**config.mk**
```make
export PLATFORM = ihp-sg13g2
export DESIGN_NAME = blackbox_sweep
export DESIGN_NICKNAME = d
export VERILOG_FILES = /design/src/rtl/blackbox_pkg.sv /design/src/rtl/sweep_ctrl.sv /design/src/rtl/blackbox_sweep.sv
export SDC_FILE = /design/constraint.sdc
export NUM_CORES = 1
export LEC_CHECK = 0
export CAP_MARGIN = 20
export CORE_UTILIZATION = 55
export DETAILED_ROUTE_END_ITERATION = 16
export DONT_BUFFER_PORTS = 1
export PLACE_DENSITY = 0.7
export REMOVE_ABC_BUFFERS = 1
export SYNTH_ARGS = -nofsm -noshare
export SYNTH_HDL_FRONTEND = slang
export SYNTH_SLANG_ARGS = --single-unit
```
**constraint.sdc**
```tcl
create_clock -name clk -period 2.1 [get_ports clk]
set_input_delay 0.315 -clock clk [delete_from_list [all_inputs] [get_ports clk]]
set_output_delay 0.315 -clock clk [all_outputs]
set_load 0.05 [all_outputs]
```
**src/rtl/blackbox_pkg.sv**
```systemverilog
// Shared definitions for the blackbox sweeper: state encoding and sweep sizes.
package blackbox_pkg;

  localparam int unsigned NUM_COMBOS = 8;
  localparam int unsigned IDX_W      = 3;
  localparam int unsigned TABLE_W    = NUM_COMBOS;

  typedef enum logic [1:0] {
    IDLE   = 2'd0,
    DRIVE  = 2'd1,
    SAMPLE = 2'd2,
    DONE   = 2'd3
  } state_t;

endpackage

```
**src/rtl/sweep_ctrl.sv**
```systemverilog
// Sweep sequencer: walks idx through all combinations, holding each for
// SETTLE cycles (DRIVE) followed by one SAMPLE cycle.
module sweep_ctrl
  import blackbox_pkg::*;
#(
  parameter int unsigned SETTLE = 10
) (
  input  logic             clk,
  input  logic             reset,
  input  logic             start,
  output logic [IDX_W-1:0] idx,
  output logic             start_c,
  output logic             sample_c,
  output logic             last_c
);

  localparam int unsigned CW = $clog2(SETTLE + 1);

  state_t        state;
  logic [CW-1:0] cnt;

  // A start is honoured only when no sweep is in progress.
  assign start_c  = start && ((state == IDLE) || (state == DONE));
  assign sample_c = (state == SAMPLE);
  assign last_c   = (idx == IDX_W'(NUM_COMBOS - 1));

  // FSM with idx and settle counters; reset has priority over start.
  always_ff @(posedge clk) begin
    if (reset) begin
      state <= IDLE;
      idx   <= '0;
      cnt   <= '0;
    end else begin
      case (state)
        IDLE, DONE: begin
          if (start) begin
            idx   <= '0;
            cnt   <= '0;
            state <= DRIVE;
          end
        end
        DRIVE: begin
          cnt <= cnt + CW'(1);
          if (cnt == CW'(SETTLE - 1)) begin
            state <= SAMPLE;
          end
        end
        SAMPLE: begin
          cnt <= '0;
          if (last_c) begin
            state <= DONE;
          end else begin
            idx   <= idx + IDX_W'(1);
            state <= DRIVE;
          end
        end
        default: state <= IDLE;
      endcase
    end
  end

endmodule

```
**src/rtl/blackbox_sweep.sv**
```systemverilog
// Stimulus/capture wrapper for a 3-input blackbox: sweeps (y,t,e) through all
// combinations and captures n into an 8-bit truth table.
// Optional build macro BLACKBOX_SWEEP_COMPARE_EN adds a compare against
// expected_in, reporting mismatch/pass once the sweep completes.
module blackbox_sweep
  import blackbox_pkg::*;
#(
  parameter int unsigned SETTLE = 10
) (
  input  logic               clk,
  input  logic               reset,
  input  logic               start,
  input  logic               n_in,
`ifdef BLACKBOX_SWEEP_COMPARE_EN
  input  logic [TABLE_W-1:0] expected_in,
  output logic [TABLE_W-1:0] mismatch,
  output logic               pass,
`endif
  output logic               y_out,
  output logic               t_out,
  output logic               e_out,
  output logic               busy,
  output logic               done,
  output logic [TABLE_W-1:0] table_out
);

  logic [IDX_W-1:0] idx;
  logic             start_c;
  logic             sample_c;
  logic             last_c;

  sweep_ctrl #(
    .SETTLE (SETTLE)
  ) u_ctrl (
    .clk      (clk),
    .reset    (reset),
    .start    (start),
    .idx      (idx),
    .start_c  (start_c),
    .sample_c (sample_c),
    .last_c   (last_c)
  );

  // Registered blackbox drive, status flags and truth-table capture.
  always_ff @(posedge clk) begin
    if (reset) begin
      y_out     <= 1'b0;
      t_out     <= 1'b0;
      e_out     <= 1'b0;
      busy      <= 1'b0;
      done      <= 1'b0;
      table_out <= '0;
    end else if (start_c) begin
      {e_out, y_out, t_out} <= '0;
      busy      <= 1'b1;
      done      <= 1'b0;
      table_out <= '0;
    end else if (sample_c) begin
      table_out[idx] <= n_in;
      if (last_c) begin
        busy <= 1'b0;
        done <= 1'b1;
      end else begin
        {e_out, y_out, t_out} <= idx + IDX_W'(1);
      end
    end
  end

`ifdef BLACKBOX_SWEEP_COMPARE_EN
  logic [TABLE_W-1:0] table_next_c;
  logic [TABLE_W-1:0] diff_c;

  // Table as it will look after the final capture.
  always_comb begin
    table_next_c      = table_out;
    table_next_c[idx] = n_in;
    diff_c            = table_next_c ^ expected_in;
  end

  // Compare result latched on the transition into DONE.
  always_ff @(posedge clk) begin
    if (reset) begin
      mismatch <= '0;
      pass     <= 1'b0;
    end else if (sample_c && last_c) begin
      mismatch <= diff_c;
      pass     <= (diff_c == '0);
    end
  end
`endif

endmodule

```
-- Word level (Yosys, flattened, before mapping)
Cells that the tools add are included.
- bits in registers: 22
- logic and storage cells: 51
- input port bits: 4
- $lt $le $gt $ge: 2
- reductions and logical operators: 14
- muxes and demuxes: 15
- add/subtract/negate cells: 2
- equal/unequal tests: 8
- bitwise gates (word level): 1
- operators with widths (operator ; number):
    case mux 4 bit (3 select lines) ; 1
    bitwise mux 8 bit ; 1
    AND reduction 2 bit ; 4
    two-way mux 2 bit ; 3
    two-way mux 3 bit ; 2
    case mux 2 bit (3 select lines) ; 1
    case mux 3 bit (2 select lines) ; 1
    nonzero test 2 bit ; 3
    adder 4 x 1 -> 4 bit (second input constant) ; 1
    equality test 2 bit (second input constant) ; 2
    equality test 4 bit (second input constant) ; 1
    less-than comparator 3 x 4 -> 1 bit (second input constant) ; 1
    two-way mux 1 bit ; 4
    two-way mux 4 bit ; 1
    != test 2 bit (second input constant) ; 2
    OR reduction 2 bit ; 2
    adder 3 x 1 -> 3 bit (second input constant) ; 1
    demux 1 bit (select 3 bit) ; 1
    equality test 3 bit (second input constant) ; 1
    >= comparator 3 x 1 -> 1 bit (second input constant) ; 1
    AND reduction 3 bit ; 1
    equality test 2 x 1 -> 1 bit (second input constant) ; 1
    logical AND 1 bit ; 2
    logical NOT 2 bit ; 1
    other kinds (3) ; 3

-- Depth between registers and ports, before layout
Gate-level depths: netlist of the first run.
- depth after elaboration: 5
- depth in mapped cells: 6

-- Hierarchy
A second synthesis of the first run with hierarchy kept.
- cells, all modules: 135
- area total of the unflattened synthesis: 2244.4 sq um
- by module, submodules not included (module ; area an instance (sq um) ; cells each ; times used):
    blackbox_sweep ; 1213.8 ; 71 ; 1
    sweep_ctrl ; 1030.5 ; 64 ; 1

-- Least setup slack after synthesis of the first run
Ideal clock, no wire load.
- path kind: register to register
- start point: register u_ctrl.state[0]
- end point: register table_out[4]
- stages on the path, launching flop included: 7
- path buffers: 2
- path slack: 1.195 ns
- setup time: 0.118 ns
- required time: 1.982 ns
- data arrival time: 0.787 ns
- cell sequence: dfrbpq_1 buf_16 nand3b_1 buf_4 nor3_2 mux2_1 nor2b_2
- longest elaborated chain between the ends: 4
- elaborated cells between the ends (all ways): 6
- classes of those cells: eq/ne (2); reduce/logical (4)
- RTL lines (what ; RTL line ; text):
    start, declared ; sweep_ctrl.sv:19 ; state_t state;
    start signal, assigned ; sweep_ctrl.sv:30 ; state <= IDLE;
    start signal, assigned ; sweep_ctrl.sv:39 ; state <= DRIVE;
    start signal, assigned ; sweep_ctrl.sv:45 ; state <= SAMPLE;
    equality test 2 bit or logical NOT 2 bit (tied branches) ; sweep_ctrl.sv:23 ; assign start_c = start && ((state == IDLE) || (state == DONE));
    logical OR 1 bit ; sweep_ctrl.sv:23 ;
    logical AND 1 bit ; sweep_ctrl.sv:23 ;
    OR reduction 2 bit (no line) ; n/a ;
    end signal, assigned by index ; blackbox_sweep.sv:59 ; table_out[idx] <= n_in;
    end, declared ; blackbox_sweep.sv:24 ; output logic [TABLE_W-1:0] table_out
Several ways; a longest one is shown, not always the timed one.
A chain may end at the register's enable or synchronous reset.

-- Worst setup path after layout of the first run
- start point: register u_ctrl.state[0]
- end point: register table_out[0]
The elaborated chain is that of the path after synthesis.

==> results.ini, run 1 <==
[worst_setup_path]
worstSetupPathType = reg2reg
cp-end-kind = register
worstPathMaxFanout = 8
cp-start-kind = register
timing.rr.start = u_ctrl.state[0]$_SDFFE_PP0P_
cp_data_arrival_time_ns = 1.14
cp-startpoint = u_ctrl.state[0]$_SDFFE_PP0P_
worstPathRequired_ns = 2.17

[detailed_routing]
ant_nets = 0
drtIter0Drc = 78
wl_um = 3231
num_vias = 952
drc = 0
vias_per_cell = 6.064
dr.pass1.iters = 4
wl_per_cell_um = 20.58

[timing]
fin_crit_sh_pct = 50.71
relSlewSlack_pct = 87.88
period_needed_ns = 1.065
worst_slew_pin_slew_ns = 0.3038
drv_fanout = 0
tns_ns = 0
hold_violations = 0
slew_viol_final = 0
fmax_ghz = 0.9390
fin_skew_ns = 0.01207
setup_viol = 0
rsz0062_at_grt = no

[cts]
clock-root-buffer = buf_2
cts_setup_buffers = 0
clk_latency_ns = 0.20
clock-sinks = 22
htreeDepth = 2
clockBufferDepth = 2
numCtsBuffers = 5
cts_hold_buf = 0
cts_tree = built
cts-resized-gates = 0
clk_pin_slew_ns = 0.07

[synthesis]
syn_inst = 130
yosys_register_bits = 22
yosys_warnings = 1
synth_top_cell_area_share_pct = 48.73
avgSynthCellArea_um2 = 17.01
ys_types = 27
ys.flop_type = dfrbpq_1
synth_most_common_cell = dfrbpq_1
synth_area_um2 = 2212
synthTopCellsByCount = dfrbpq_1 (22), a21oi_1 (18), o21ai_1 (12), nor2_1 (8), nor2b_1 (7)
synthTopCellsByArea = dfrbpq_1 (49%), a21oi_1 (7.4%), o21ai_1 (4.9%)
yosys.area.top_type = dfrbpq_1
synth-seq-area-share_pct = 48.73

[placed_design]
numPortBuffers = 0
placed_area_um2 = 2257
dpl.hpwl_um = 2481
dpl.cell_count = 150
place.gp.congestion = 0.4517

[power_and_ir_drop]
p_leak_nw = 100.8
powerDensity_nw_per_um2 = 317.1
peakVddDrop_v = 0.002533

[finish]
finalCoreUtilization_pct = 60.83
syn_to_final_growth_pct = 4.594
seq_area_um2 = 1078
stdcell_area_um2 = 2313
fin_nets = 161
drive_gt1_share_pct = 7.643
multiInputGateArea_um2 = 945.3
antenna_cells = 0
fin_cells = 157
num-fill-cells = 203

[grt]
grt_use_total_pct = 5.187
grt_start_max_net_pins = 12
grt_pass1_wl_um = 5284
antenna_found_initial = 0
grt_pass1_vias = 903
grt_overflow_total = 0

[floorplan]
core-area_um2 = 3803
start_util_pct = 58.16
die_w_um = 98.42
die-area_um2 = 9686
die_h_um = 98.42
ios = 17
tapCellCount = 0
fp-row-count = 16

[min_path]
hold_start = reset
min_path_type = in2reg

[flow_run]
cap_violations = 0

[run_status]
status = finished, final reports clean

## placed cells by master, fill, tap and decap left out, types with 6 or more instances in the layout
| cell | Yosys | final |
|---|---|---|
| a21oi_1 | 18 | 18 |
| buf_1 | 2 | 8 |
| dfrbpq_1 | 22 | 22 |
| nand2_1 | 6 | 6 |
| nand2b_1 | 6 | 6 |
| nor2_1 | 8 | 8 |
| nor2b_1 | 7 | 7 |
| nor3_1 | 6 | 6 |
| o21ai_1 | 12 | 12 |
| tiehi | 1 | 22 |
## worst max-delay path, stage by stage, from the launching register on
cell and delay, ns:
dfrbpq_1 0.22, nand2b_1 0.15, buf_1 0.19, nor4_1 0.18, nand2b_1 0.12, a21oi_1 0.07
## per-stage QoR
step	worst slack [ns]	total power [mW]	hold slack, ns
6_report	1.035	0.7335	0.1539
3_5_place_dp	1.073	0.6049	0.3225
2_1_floorplan	1.074	0.5998	0.3008
5_1_grt	0.9300	0.7614	0.1144
4_1_cts	1.033	0.7403	0.1423
3_3_place_gp	1.094	0.6047	0.3253
## cell type report
| type | instances | share of cell area [%] |
|---|---|---|
| inverter | 3 | 0.7059 |
| clock buffer | 5 | 1.961 |
| sequential | 22 | 46.59 |
| timing repair buffer | 8 | 2.510 |
| clock inverter | 2 | 0.4706 |
| tie | 22 | 6.902 |
| multi-input combinational | 95 | 40.86 |
## where the power goes
part	switching (mW)	internal [mW]	total [mW]
registers	0.00581	0.567	0.572
clock network	0.0881	0.0505	0.139
logic	0.0150	0.00747	0.0224
## logic make-up (layout without fill, tap and decap cells)
| family | Yosys count | count (layout) | synth area share [%] |
|---|---|---|---|
| AND/OR/NAND/NOR | 58 | 58 | 25.43 |
| other | 1 | 22 | 0.3281 |
| flip-flops | 22 | 22 | 48.73 |
| multiplexers | 4 | 4 | 3.281 |
| AO/OA/AOI/OAI | 33 | 33 | 14.03 |
| buffers and inverters | 12 | 18 | 8.204 |
## state kept, by name, indices dropped and copies added (netlist names)
| register | cells |
|---|---|
| table_out | 8 |
| done | 1 |
| e_out | 1 |
| t_out | 1 |
| busy | 1 |
| u_ctrl.idx | 3 |
| u_ctrl.cnt | 4 |
| y_out | 1 |
| u_ctrl.state | 2 |
## worst paths after layout
path                                end  slack, ns  depth (start not counted)
min reg2reg  u_ctrl.cnt[2]$_SDFFE_PP0P_       0.35                          2
min          u_ctrl.cnt[2]$_SDFFE_PP0P_       0.15                          1
max reg2reg   table_out[0]$_SDFFE_PP0P_       1.04                          5
max           table_out[0]$_SDFFE_PP0P_       1.04                          5
## metal layers
layer	part of all wire, %	global-route usage [%]	wire length [µm]
Metal5	1.0	0	33
Metal4	3.6	0	117
Metal3	46	8.818	1497
Metal2	49	12.34	1582
Power figures use the tool's default switching activity.
==> run 2, diff against run 1 <==
==> constraint.sdc (replaced) <==
create_clock -name clk -period 1.1 [get_ports clk]
set_input_delay 0.165 -clock clk [delete_from_list [all_inputs] [get_ports clk]]
set_output_delay 0.165 -clock clk [all_outputs]
set_load 0.05 [all_outputs]
==> run 2 against run 1 <==
The flow now finishes with violations (max-fanout violations); non-clock buffer count rose by 10; critical path depth unchanged; routed wire length is 4.9% higher.
==> results.ini, run 2 (synthesis results as in run 1) <==
[cts]
clockBufferDepth = 2  ; unchanged
numCtsBuffers = 5  ; unchanged
clk_pin_slew_ns = 0.06  ; about the same
htreeDepth = 2  ; unchanged
clock-root-buffer = buf_2
clock-sinks = 22  ; unchanged
cts_tree = built
clk_latency_ns = 0.20  ; about the same

[finish]
fin_nets = 171  ; +6.2%
num-fill-cells = 210  ; +3.4%
seq_area_um2 = 1078  ; unchanged
multiInputGateArea_um2 = 959.8  ; +1.5%
fin_cells = 167  ; +6.4%
syn_to_final_growth_pct = 9.024
antenna_cells = 0  ; unchanged
largest_register_ffs = 8  ; unchanged
layout_common_cells = dfrbpq_1 (22), tiehi (22), a21oi_1 (18)
regMostFlops = table_out
top_regs = table_out: 8 flops, u_ctrl.cnt: 4 flops, u_ctrl.idx: 3 flops
drive_gt1_share_pct = 8.982  ; +1.3 points

[timing]
hold-worst-slack_ns = 0.07876  ; -0.07510 ns
rsz0062_at_grt = no
hold_violations = 0  ; unchanged
fmax_ghz = 1.024  ; +9.0%
fin_crit_sh_pct = 88.81  ; +38 points
slew_viol_final = 0  ; unchanged
relSlewSlack_pct = 90.06  ; +2.2 points
period_needed_ns = 0.9769  ; -0.08810 ns
worst_slew_pin_slew_ns = 0.2492  ; -0.05453 ns
drv_fanout = 1  ; +1
fin_ws_ns = 0.1231  ; -0.9119 ns
tns_ns = 0  ; unchanged
fin_skew_ns = 0.007855  ; -0.004214 ns
setup_viol = 0  ; unchanged

[detailed_routing]
drc = 0  ; unchanged
ant_nets = 0  ; unchanged
drtIter0Drc = 73  ; -6.4%
dr_wl_metal4_um = 85  ; -27%
dr.pass1.iters = 4  ; unchanged
metal3WireLength_um = 1422  ; -5.0%
num_vias = 962  ; +1.1%
wl_um = 3389  ; +4.9%
wl_per_cell_um = 20.29  ; -1.4%
vias_per_cell = 5.760  ; -5.0%
wl_metal2_um = 1881  ; +19%

[worst_setup_path]
cp-start-kind = register
timing.rr.start = u_ctrl.state[1]$_SDFFE_PP0P_
worstPathMaxFanout = 6  ; -2
crit_buf_inv = 1  ; unchanged
crit_slowest_cell = dfrbpq_1
crit_path_cell_trace = nand2b_1, buf_1, nor3_2, mux2_1, nor2b_1
cp-startpoint = u_ctrl.state[1]$_SDFFE_PP0P_
worstPathRequired_ns = 1.18  ; -0.99 ns
cp-end-kind = register
cp_slowest_stage_delay_ns = 0.22  ; about the same
cp_top_family = simple AND/OR/NAND/NOR gates
cp_data_arrival_time_ns = 1.06  ; -0.08 ns
worstSetupPathType = reg2reg

[grt]
grt_use_total_pct = 5.287  ; +0.10 points
grt_pass1_vias = 897  ; -0.66%
grt_pass1_wl_um = 5464  ; +3.4%
grt_start_max_net_pins = 12  ; unchanged
antenna_found_initial = 0  ; unchanged
grt_overflow_total = 0  ; unchanged

[floorplan]
start_util_pct = 58.16  ; unchanged
die-area_um2 = 9686  ; unchanged
tapCellCount = 0  ; unchanged
die_w_um = 98.42  ; unchanged
die_h_um = 98.42  ; unchanged
ios = 17  ; unchanged
fp-row-count = 16  ; unchanged
core-area_um2 = 3803  ; unchanged

[power_and_ir_drop]
finalPower_mw = 1.402  ; +91%
peakVddDrop_v = 0.004049  ; +60%
p_leak_nw = 92.64  ; -8.1%
powerDensity_nw_per_um2 = 581.4  ; +83%

[min_path]
hold_start = n_in
min_path_type = in2reg

[run_status]
violations = max-fanout violations
status = finished with violations

[placed_design]
numPortBuffers = 0  ; unchanged
place.gp.congestion = 0.4517  ; unchanged
pre_cts_slack_ns = 0.1140  ; -0.9591 ns
dpl.hpwl_um = 2607  ; +5.1%
dpl.cell_count = 159  ; +6.0%

[flow_run]
cap_violations = 0  ; unchanged

[run 2: cell count changes in the layout (fill, tap and decap cells not counted)]
cell	before	now
nor2_1	8	7
buf_1	8	16
nor2_2	0	1
buf_2	5	6
nor4_2	0	1
dlygate4sd3_1	0	1
nor4_1	1	0
[run 2: worst paths after layout]
kind,end,slack (ns),cells past startpoint
hold / removal,table_out[7]$_SDFFE_PP0P_,0.08,2
hold reg to reg,e_out$_SDFFE_PP0P_,0.32,2
setup / recovery,table_out[1]$_SDFFE_PP0P_,0.12,5
setup reg to reg,table_out[1]$_SDFFE_PP0P_,0.12,5
[run 2: where the power goes]
part | total [mW] | switching, mW | internal, mW
registers | 1.09 | 0.0102 | 1.08
clock network | 0.258 | 0.162 | 0.0962
logic | 0.0513 | 0.0332 | 0.0181
[run 2: timing repair]
action / 4_1_cts / 5_1_grt
endpoints found under the setup margin: 0 / 3
setup buffers: 0 / 0
hold endpoints to repair: 0 / 10
gates resized for setup: 0 / 2
hold buffers: 0 / 1
[run 2: cell type report]
| class | instances | share of cell area, % |
|---|---|---|
| flip-flops and latches | 22 | 44.70 |
| multi-input cells | 95 | 39.80 |
| tie cells | 22 | 6.622 |
| repair buffers | 18 | 5.869 |
| clock buffers | 5 | 1.881 |
| inverters | 3 | 0.6772 |
| clock inverters | 2 | 0.4515 |
[run 2: metrics by stage]
stage,utilization [%],instance area [µm²]
floorplan,-,2199
detailed placement,61.12,2324
global placement,61.12,2324
CTS,62.60,2380
global route,63.41,2411
finish,63.41,2411
[run 2: metal layers]
layer	vias up	track usage (%)	share of wire [%]
Metal3	14	7.894	42
Metal4	0	0	2.5
Metal5	-	0	0
Metal2	432	14.06	56
Metal1	516	-	-
